===== src/rtl/pong_game_ctrl.sv =====
// Pong game sequencer: start/serve/play/point/game-over flow, scoring and
// frame-paced serve and post-point pauses. Every output comes straight from a flop.
module pong_game_ctrl #(
    parameter int SCORE_LIMIT  = 9,
    parameter int SERVE_FRAMES = 60,
    parameter int POINT_FRAMES = 120
) (
    input  logic       i_Clk,
    input  logic       i_Rst_n,
    input  logic       i_frame_tick,
    input  logic       i_start,
    input  logic       i_left_miss,
    input  logic       i_right_miss,
    output logic       o_ball_enable,
    output logic       o_ball_reset,
    output logic       o_serve_dir,
    output logic [3:0] o_left_score,
    output logic [3:0] o_right_score,
    output logic       o_game_over,
    output logic       o_winner,
    output logic [2:0] o_state
);

    typedef enum logic [2:0] {
        ST_IDLE  = 3'd0,
        ST_SERVE = 3'd1,
        ST_PLAY  = 3'd2,
        ST_POINT = 3'd3,
        ST_OVER  = 3'd4
    } state_e;

    localparam logic [7:0] SERVE_LAST = 8'(SERVE_FRAMES - 1);
    localparam logic [7:0] POINT_LAST = 8'(POINT_FRAMES - 1);
    localparam logic [3:0] LIMIT      = 4'(SCORE_LIMIT);

    state_e     state_q, state_d;
    logic [7:0] cnt_q, cnt_d;
    logic [3:0] left_q, left_d;
    logic [3:0] right_q, right_d;
    logic       ball_enable_q, ball_enable_d;
    logic       ball_reset_q, ball_reset_d;
    logic       serve_dir_q, serve_dir_d;
    logic       game_over_q, game_over_d;
    logic       winner_q, winner_d;
    logic       start_prev_q, start_prev_d;
    logic       start_evt;
    logic [7:0] cnt_inc;

    assign start_evt = i_start & ~start_prev_q;
    assign cnt_inc   = (cnt_q == 8'hFF) ? cnt_q : cnt_q + 8'd1;

    // NOTE: every _d gets a default before the case so no path can infer a latch.
    always_comb begin
        state_d      = state_q;
        cnt_d        = cnt_q;
        left_d       = left_q;
        right_d      = right_q;
        serve_dir_d  = serve_dir_q;
        game_over_d  = game_over_q;
        winner_d     = winner_q;
        ball_reset_d = 1'b0;
        start_prev_d = i_start;

        case (state_q)
            ST_IDLE: begin
                left_d  = 4'd0;
                right_d = 4'd0;
                if (start_evt) begin
                    state_d      = ST_SERVE;
                    cnt_d        = 8'd0;
                    serve_dir_d  = 1'b0;
                    ball_reset_d = 1'b1;
                end
            end
            ST_SERVE: begin
                if (i_frame_tick) begin
                    if (cnt_q == SERVE_LAST) state_d = ST_PLAY;
                    else                     cnt_d   = cnt_inc;
                end
            end
            ST_PLAY: begin
                if (i_left_miss || i_right_miss) begin
                    state_d = ST_POINT;
                    cnt_d   = 8'd0;
                    // Simultaneous misses cancel: pause, but nobody scores.
                    if (i_left_miss && !i_right_miss) begin
                        if (right_q != LIMIT) right_d = right_q + 4'd1;
                        serve_dir_d = 1'b0;
                    end else if (i_right_miss && !i_left_miss) begin
                        if (left_q != LIMIT) left_d = left_q + 4'd1;
                        serve_dir_d = 1'b1;
                    end
                end
            end
            ST_POINT: begin
                if (i_frame_tick) begin
                    if (cnt_q == POINT_LAST) begin
                        if (left_q == LIMIT || right_q == LIMIT) begin
                            state_d     = ST_OVER;
                            game_over_d = 1'b1;
                            winner_d    = (right_q == LIMIT);
                        end else begin
                            state_d      = ST_SERVE;
                            cnt_d        = 8'd0;
                            ball_reset_d = 1'b1;
                        end
                    end else begin
                        cnt_d = cnt_inc;
                    end
                end
            end
            ST_OVER: begin
                if (start_evt) begin
                    state_d      = ST_SERVE;
                    cnt_d        = 8'd0;
                    left_d       = 4'd0;
                    right_d      = 4'd0;
                    game_over_d  = 1'b0;
                    serve_dir_d  = 1'b0;
                    ball_reset_d = 1'b1;
                end
            end
            default: state_d = ST_IDLE;
        endcase

        ball_enable_d = (state_d == ST_PLAY);
    end

    // NOTE: sequential state uses non-blocking assignments only.
    always_ff @(posedge i_Clk or negedge i_Rst_n) begin
        if (!i_Rst_n) begin
            state_q       <= ST_IDLE;
            cnt_q         <= 8'd0;
            left_q        <= 4'd0;
            right_q       <= 4'd0;
            ball_enable_q <= 1'b0;
            ball_reset_q  <= 1'b0;
            serve_dir_q   <= 1'b0;
            game_over_q   <= 1'b0;
            winner_q      <= 1'b0;
            start_prev_q  <= 1'b1; // a switch held high across reset is not a start
        end else begin
            state_q       <= state_d;
            cnt_q         <= cnt_d;
            left_q        <= left_d;
            right_q       <= right_d;
            ball_enable_q <= ball_enable_d;
            ball_reset_q  <= ball_reset_d;
            serve_dir_q   <= serve_dir_d;
            game_over_q   <= game_over_d;
            winner_q      <= winner_d;
            start_prev_q  <= start_prev_d;
        end
    end

    assign o_state       = state_q;
    assign o_left_score  = left_q;
    assign o_right_score = right_q;
    assign o_ball_enable = ball_enable_q;
    assign o_ball_reset  = ball_reset_q;
    assign o_serve_dir   = serve_dir_q;
    assign o_game_over   = game_over_q;
    assign o_winner      = winner_q;

endmodule

===== config.mk =====
export PLATFORM = asap7
export DESIGN_NAME = pong_game_ctrl
export DESIGN_NICKNAME = d
export VERILOG_FILES = /design/src/rtl/pong_game_ctrl.sv
export SDC_FILE = /design/constraint.sdc
export NUM_CORES = 1
export LEC_CHECK = 0
export BUFFER_PORTS_ARGS = -buffer_cell BUFx2_ASAP7_75t_R
export CORE_MARGIN = 1
export CORE_UTILIZATION = 35
export CORNER = TC
export CTS_CLUSTER_DIAMETER = 10
export DETAILED_ROUTE_END_ITERATION = 7
export PLACE_DENSITY = 0.59
export RECOVER_POWER = 50
export SLEW_MARGIN = 40
export SYNTH_ARGS = -nofsm -noshare
export SYNTH_HDL_FRONTEND = slang
export SYNTH_SLANG_ARGS = --single-unit
export TNS_END_PERCENT = 1

===== constraint.sdc =====
# times in ps, capacitances in fF
create_clock -name i_Clk -period 730 [get_ports i_Clk]
set_input_delay 36.5 -clock i_Clk [delete_from_list [all_inputs] [get_ports i_Clk]]
set_output_delay 36.5 -clock i_Clk [all_outputs]
set_load 0.5 [all_outputs]

==> impl_results.md, run 1 <==
- Outcome: finished, final reports clean
- Critical path class: flop to flop
- CP Data Arrival Time: 389 ps
- Remaining routing DRC violations: 0
- Most common cell after layout, fill and taps aside: BUFx2
- Tcrit/Tclk final: 48.7%
- Yosys reg bits: 25
- Post-synth ARST share: 100%
- Setup TNS: 0 ps
- CTS H-tree lvls: 1
- Port Buffers: 21
- Setup WS post-layout: 374 ps
- Peak supply drop: 0.997 mV
- Clock slew at reported path FFs: 47 ps
- Crit path time final: 356 ps
- Fraction of layout cells with a size suffix above 1: 25.0%
- GRT Total Usage: 5.49%
- Max Clk Rate: 2810 MHz
- Seq/Total Area, Yosys: 40.1%
- Worst clock skew: 5.72 ps
- Hold Crit Class: input pin to asynchronous set/reset pin
- Startpoint Class: flop
- Vias per cell: 6.35
- R2R cell count: 6
- M3 WL: 217 um
- Starting Density: 35.8%
- Leakage power total: 19.6 nW
- Clk Latency, worst-skew pair: 52 ps
- CTS resizes: 0
- Worst reg2reg setup slack: 374 ps
- Power Dens Cells: 5450 nW/um^2
- Register area: 9.48 um^2
- CP required: 764 ps
- Routed wl M4: 26 um
- DIE AREA: 104 um^2
- Num ports: 22
- Post-DP HPWL: 333 um
- Yosys synthesis warning count: 1
- Die X: 10.2 um
- Area of the multi-input gates: 11.8 um^2
- Most used DFF post-synth: DFFASRHQNx1
- CP max stage delay: 104 ps
- Final #Nets: 227
- Post-synth cell types: 32
- CTS Buffer Depth: 2
- WL/cell: 1.60 um
- Iter 0 DRT Violations: 40
- Sink Count: 25
- # diodes: 0
- Vias in the first global route: 1573
- Final Hold Fails: 0
- Post-CTS Setup Inserts: 0
- Core footprint: 66.0 um^2
- End-of-flow core utilization: 41.7%
- Gpl congestion: 0.513
- CP Capture Type: flop
- Post-synthesis instance total: 178
- CTS Buf Count: 3
- Root buffer cell: BUFx2
- Largest net degree at the start of global routing: 26
- WHS: 9.29 ps
- CP Cell Sequence: INVx8 -> OR3x1 -> OA21x2 -> AO221x2 -> OR4x1 -> AOI21x1
- Final wirelength: 448 um
- # hold bufs at CTS: 3
- Placement Rows: 30
- Crit Path Max Fanout: 14
- Vias: 1778
- First-pass DRT Iterations: 3
- Setup WS pre-CTS: 383 ps
- First-pass GRT wire length: 721 um
- Final cell count without fillers: 280
- Die extent in y: 10.2 um
- Detail Route Antenna Nets: 0
- Tightest Pin Transition: 112 ps
- Critical R2R Capture: cnt_q[3]$_DFFE_PN0P_
- Crit path max-delay cell type: DFFASRHQNx1
- Slew Viols, Final: 0
- Worst slew margin: 65.0%
- Area grow syn2layout: 16.6%
- Final setup vio count: 0
- DRT M2 WL: 186 um
- Max-Cap Viols: 0
- Overflow left after global routing: 0
- Synth Cell Area: 23.6 um^2
- CTS tree: done
- Filler instances: 367
- Syn Area/Cell: 0.133 um^2
- Unrepaired setup endpoints after global routing: false
- R2r startpoint: o_state[2]$_DFF_PN0_
- Most frequent cells in the layout: 27 x BUFx2, 25 x DFFASRHQNx1, 25 x TIEHIx1
- Placed cells: 273
-- critical path: cells and delay by family (launching register included) --
kind	cells	cell delay, ps
AOI/OAI and AO/OA	3	110
DFF	1	104
and+or+nand+nor	2	103
buffers and inverters	1	16
-- report_power, final --
group | leakage [nW] | switching (mW) | internal [mW] | total (mW)
sequential | 3.96 | 0.0166 | 0.0410 | 0.0576
combinational | 15.1 | 0.0359 | 0.0337 | 0.0696
clock | 0.512 | 0.0131 | 0.0100 | 0.0231
total | 19.6 | 0.0656 | 0.0846 | 0.150
-- layout make-up --
cell class / count / share of cell area (%)
tie: 25 / 3.97
multi-input combinational: 116 / 42.7
inverter: 26 / 4.71
timing repair buffer: 24 / 6.35
tap: 60 / 6.35
clock buffer: 4 / 1.53
sequential: 25 / 34.4
-- cell usage after synthesis, types with 2 or more instances --
library cell,number,area (um^2)
DFFASRHQNx1,25,9.48
BUFx2,4,0.292
AO32x1,2,0.233
AND4x1,7,0.714
OR5x1,2,0.233
OAI21x1,10,1.17
BUFx6f,4,0.583
BUFx3,2,0.175
NAND2x1,9,0.787
OR3x1,10,0.875
OR2x2,3,0.262
AO21x1,16,1.40
OR4x1,4,0.408
NOR2x1,9,0.787
AND5x1,2,0.233
AND2x2,4,0.350
AND3x1,9,0.787
INVx1,23,1.01
AOI21x1,7,0.816
OA21x2,14,1.43
-- state kept, by name, summed over array words and instances (netlist names) --
register / count
cnt_q: 8
o_left_score: 4
o_right_score: 4
o_state: 3
o_ball_enable: 1
o_ball_reset: 1
o_game_over: 1
o_serve_dir: 1
o_winner: 1
start_prev_q: 1
-- how the worst max path moves through the flow --
stage	start	to	slack, ps	cells past startpoint
floorplan	o_state[2]$_DFF_PN0_	cnt_q[4]$_DFFE_PN0P_	445	9
global placement	o_state[2]$_DFF_PN0_	cnt_q[3]$_DFFE_PN0P_	386	6
detailed placement	o_state[2]$_DFF_PN0_	cnt_q[3]$_DFFE_PN0P_	383	6
CTS	o_state[2]$_DFF_PN0_	cnt_q[3]$_DFFE_PN0P_	378	6
global route	o_state[0]$_DFF_PN0_	cnt_q[3]$_DFFE_PN0P_	366	6
finish	o_state[2]$_DFF_PN0_	cnt_q[3]$_DFFE_PN0P_	374	6
-- metrics by stage --
step	power (mW)	area, um^2
floorplan	0.125	24.7
global placement	0.128	26.9
detailed placement	0.128	26.9
CTS	0.151	27.6
global route	0.156	27.6
finish	0.150	27.6
-- cells by family after synthesis --
logic type / after synthesis / share of synthesized area [%]
compound gates: 55 / 24.9
buf+inv: 36 / 9.93
flops: 25 / 40.1
other cells: 1 / 0.185
simple gates: 61 / 24.9
-- routing by layer --
metal | track usage [%] | vias to the layer above | part of all wire, %
M2 | 12.9 | 1019 | 42
M1 | - | 676 | -
M6 | 0 | 0 | 0
M4 | 1.08 | 14 | 5.8
M5 | 1.92 | 0 | 4.0
M3 | 10.8 | 69 | 48
M7 | 0 | - | 0
Power figures use the tool's default switching activity.
==> inputs of run 2 (changes only) <==
- clock period: 730 -> 360 ps (I/O delays scaled with it)
==> impl_results.md, run 2 (synthesis results as in run 1) <==
- First-pass DRT Iterations: 4 (+1)
- M3 WL: 218 um (+0.46%)
- Worst reg2reg setup slack: 37 ps (-338 ps)
- Setup TNS: 0 ps (unchanged)
- Power Dens Cells: 10600 nW/um^2 (+95%)
- Final wirelength: 468 um (+4.5%)
- Die extent in y: 10.2 um (unchanged)
- Port Buffers: 21 (unchanged)
- Detail Route Antenna Nets: 0 (unchanged)
- Crit path max-delay cell type: DFFASRHQNx1
- Routed wl M4: 32 um (+23%)
- CP Cell Sequence: AND4x1 -> INVx1 -> OA21x2 -> AO221x2 -> OR4x1 -> AOI21x1
- Peak supply drop: 2.13 mV (+110%)
- CP Capture Type: flop
- Crit Path Max Fanout: 14 (unchanged)
- CTS Buf Count: 3 (unchanged)
- CP required: 394 ps (-370 ps)
- Die X: 10.2 um (unchanged)
- Vias: 1817 (+2.2%)
- Starting Density: 35.8% (unchanged)
- CP Data Arrival Time: 357 ps (-32 ps)
- CTS resizes: 0 (unchanged)
- Crit path time final: 323 ps (-32.2 ps)
- Final setup vio count: 0 (unchanged)
- DIE AREA: 104 um^2 (unchanged)
- Leakage power total: 20.9 nW (+6.6%)
- First-pass GRT wire length: 766 um (+6.2%)
- Slew Viols, Final: 0 (unchanged)
- Critical path class: flop to flop
- Tightest Pin Transition: 110 ps (-1.65 ps)
- Clock slew at reported path FFs: 50 ps (+3 ps)
- Tcrit/Tclk final: 89.8% (+41 points)
- Placement Rows: 30 (unchanged)
- Startpoint Class: flop
- Setup WS pre-CTS: 43.3 ps (-340 ps)
- Iter 0 DRT Violations: 53 (+33%)
- # diodes: 0 (unchanged)
- Setup WS post-layout: 36.7 ps (-338 ps)
- Clk Latency, worst-skew pair: 54 ps (+2 ps)
- Max Clk Rate: 3090 MHz (+10%)
- R2r startpoint: o_state[1]$_DFF_PN0_
- Num ports: 22 (unchanged)
- Root buffer cell: BUFx2
- Hold path startpoint: i_frame_tick
- Outcome: finished, final reports clean
- WL/cell: 1.60 um (+0.17%)
- Post-DP HPWL: 342 um (+2.8%)
- Worst slew margin: 65.5% (+0.52 points)
- Most common cell after layout, fill and taps aside: BUFx2
- Unrepaired setup endpoints after global routing: false
- Remaining routing DRC violations: 0 (unchanged)
- Final Hold Fails: 0 (unchanged)
- Worst clock skew: 6.81 ps (+1.09 ps)
- Vias in the first global route: 1643 (+4.5%)
- Largest net degree at the start of global routing: 25 (-3.8%)
- Hold Crit Class: input pin to flop
- Area grow syn2layout: 20.2%
- CTS tree: done
- Gpl congestion: 0.521 (+1.5%)
- Placed instance area: 27.5 um^2 (+1.9%)
- Final #Nets: 239 (+5.3%)
- Most frequent cells in the layout: 33 x BUFx2, 25 x DFFASRHQNx1, 25 x TIEHIx1
- CTS H-tree lvls: 1 (unchanged)
- Vias per cell: 6.22 (-2.0%)
- Max-Cap Viols: 0 (unchanged)
- Sink Count: 25 (unchanged)
- Critical Path Source: o_state[1]$_DFF_PN0_
- Post-route design area: 28.4 um^2 (+3.1%)
- DRT M2 WL: 201 um (+8.1%)
- CTS Buffer Depth: 2 (unchanged)
- Max reg flops: 8 (unchanged)
- Core footprint: 66.0 um^2 (unchanged)
- CP max stage delay: 87 ps (-17 ps)
- GRT Total Usage: 5.76% (+0.28 points)
- Overflow left after global routing: 0 (unchanged)
- Biggest register: cnt_q
- Fraction of layout cells with a size suffix above 1: 28.9% (+3.9 points)
[run 2: path summary, 6_finish.rpt]
kind,depth (start not counted),endpoint
worst min register to register,1,o_game_over$_DFFE_PN0P_
worst max-delay path,6,cnt_q[3]$_DFFE_PN0P_
min in group asynchronous,5,start_prev_q$_DFF_PN1_
max in group asynchronous,5,cnt_q[7]$_DFFE_PN0P_
worst max register to register,6,cnt_q[3]$_DFFE_PN0P_
worst min-delay path,3,o_ball_reset$_DFF_PN0_
[run 2: timing repair]
item,in CTS,in global routing
hold endpoints to repair,28,0
setup buffers,0,0
hold buffers,9,0
endpoints found under the setup margin,0,0
[run 2: metal layers]
layer / vias up / track usage (%) / share of wire [%]
M7: - / 0 / 0
M6: 0 / 0 / 0
M5: 0 / 1.75 / 3.4
M4: 18 / 1.20 / 6.8
M3: 99 / 11.1 / 47
M2: 1000 / 14.1 / 43
M1: 700 / - / -
[run 2: area by class of cell]
type | count | area (um^2)
Inverter | 26 | 1.30
Clock inverter | 1 | 0.0875
Timing Repair Buffer | 36 | 2.71
Tap cell | 60 | 1.75
Multi-Input combinational cell | 116 | 11.8
Sequential cell | 25 | 9.48
Tie cell | 25 | 1.09
Clock buffer | 3 | 0.219
Fill cell | 382 | 37.6
[run 2: worst max-delay path: cells and delay by family, from the launching register on]
| kind | cells | cell delay (ps) |
|---|---|---|
| and+or+nand+nor | 2 | 100 |
| buffers and inverters | 1 | 21 |
| AOI/OAI and AO/OA | 3 | 96 |
| DFF | 1 | 87 |
[run 2: per-stage QoR]
stage	hold WS, ps	std cells	total power, mW	utilization, %
after floorplan	-8.67	202	0.253	-
after global placement	26.8	279	0.264	41.6
after detailed placement	26.6	279	0.265	41.6
after CTS	1.71	292	0.304	43.0
after global routing	0.876	292	0.315	43.0
final	1.68	292	0.302	43.0
[run 2: report_power, final]
| part | internal (mW) | total (mW) | switching, mW |
|---|---|---|---|
| clock | 0.0101 | 0.0378 | 0.0277 |
| combinational | 0.0739 | 0.154 | 0.0800 |
| sequential | 0.0830 | 0.110 | 0.0273 |
| total | 0.167 | 0.302 | 0.135 |
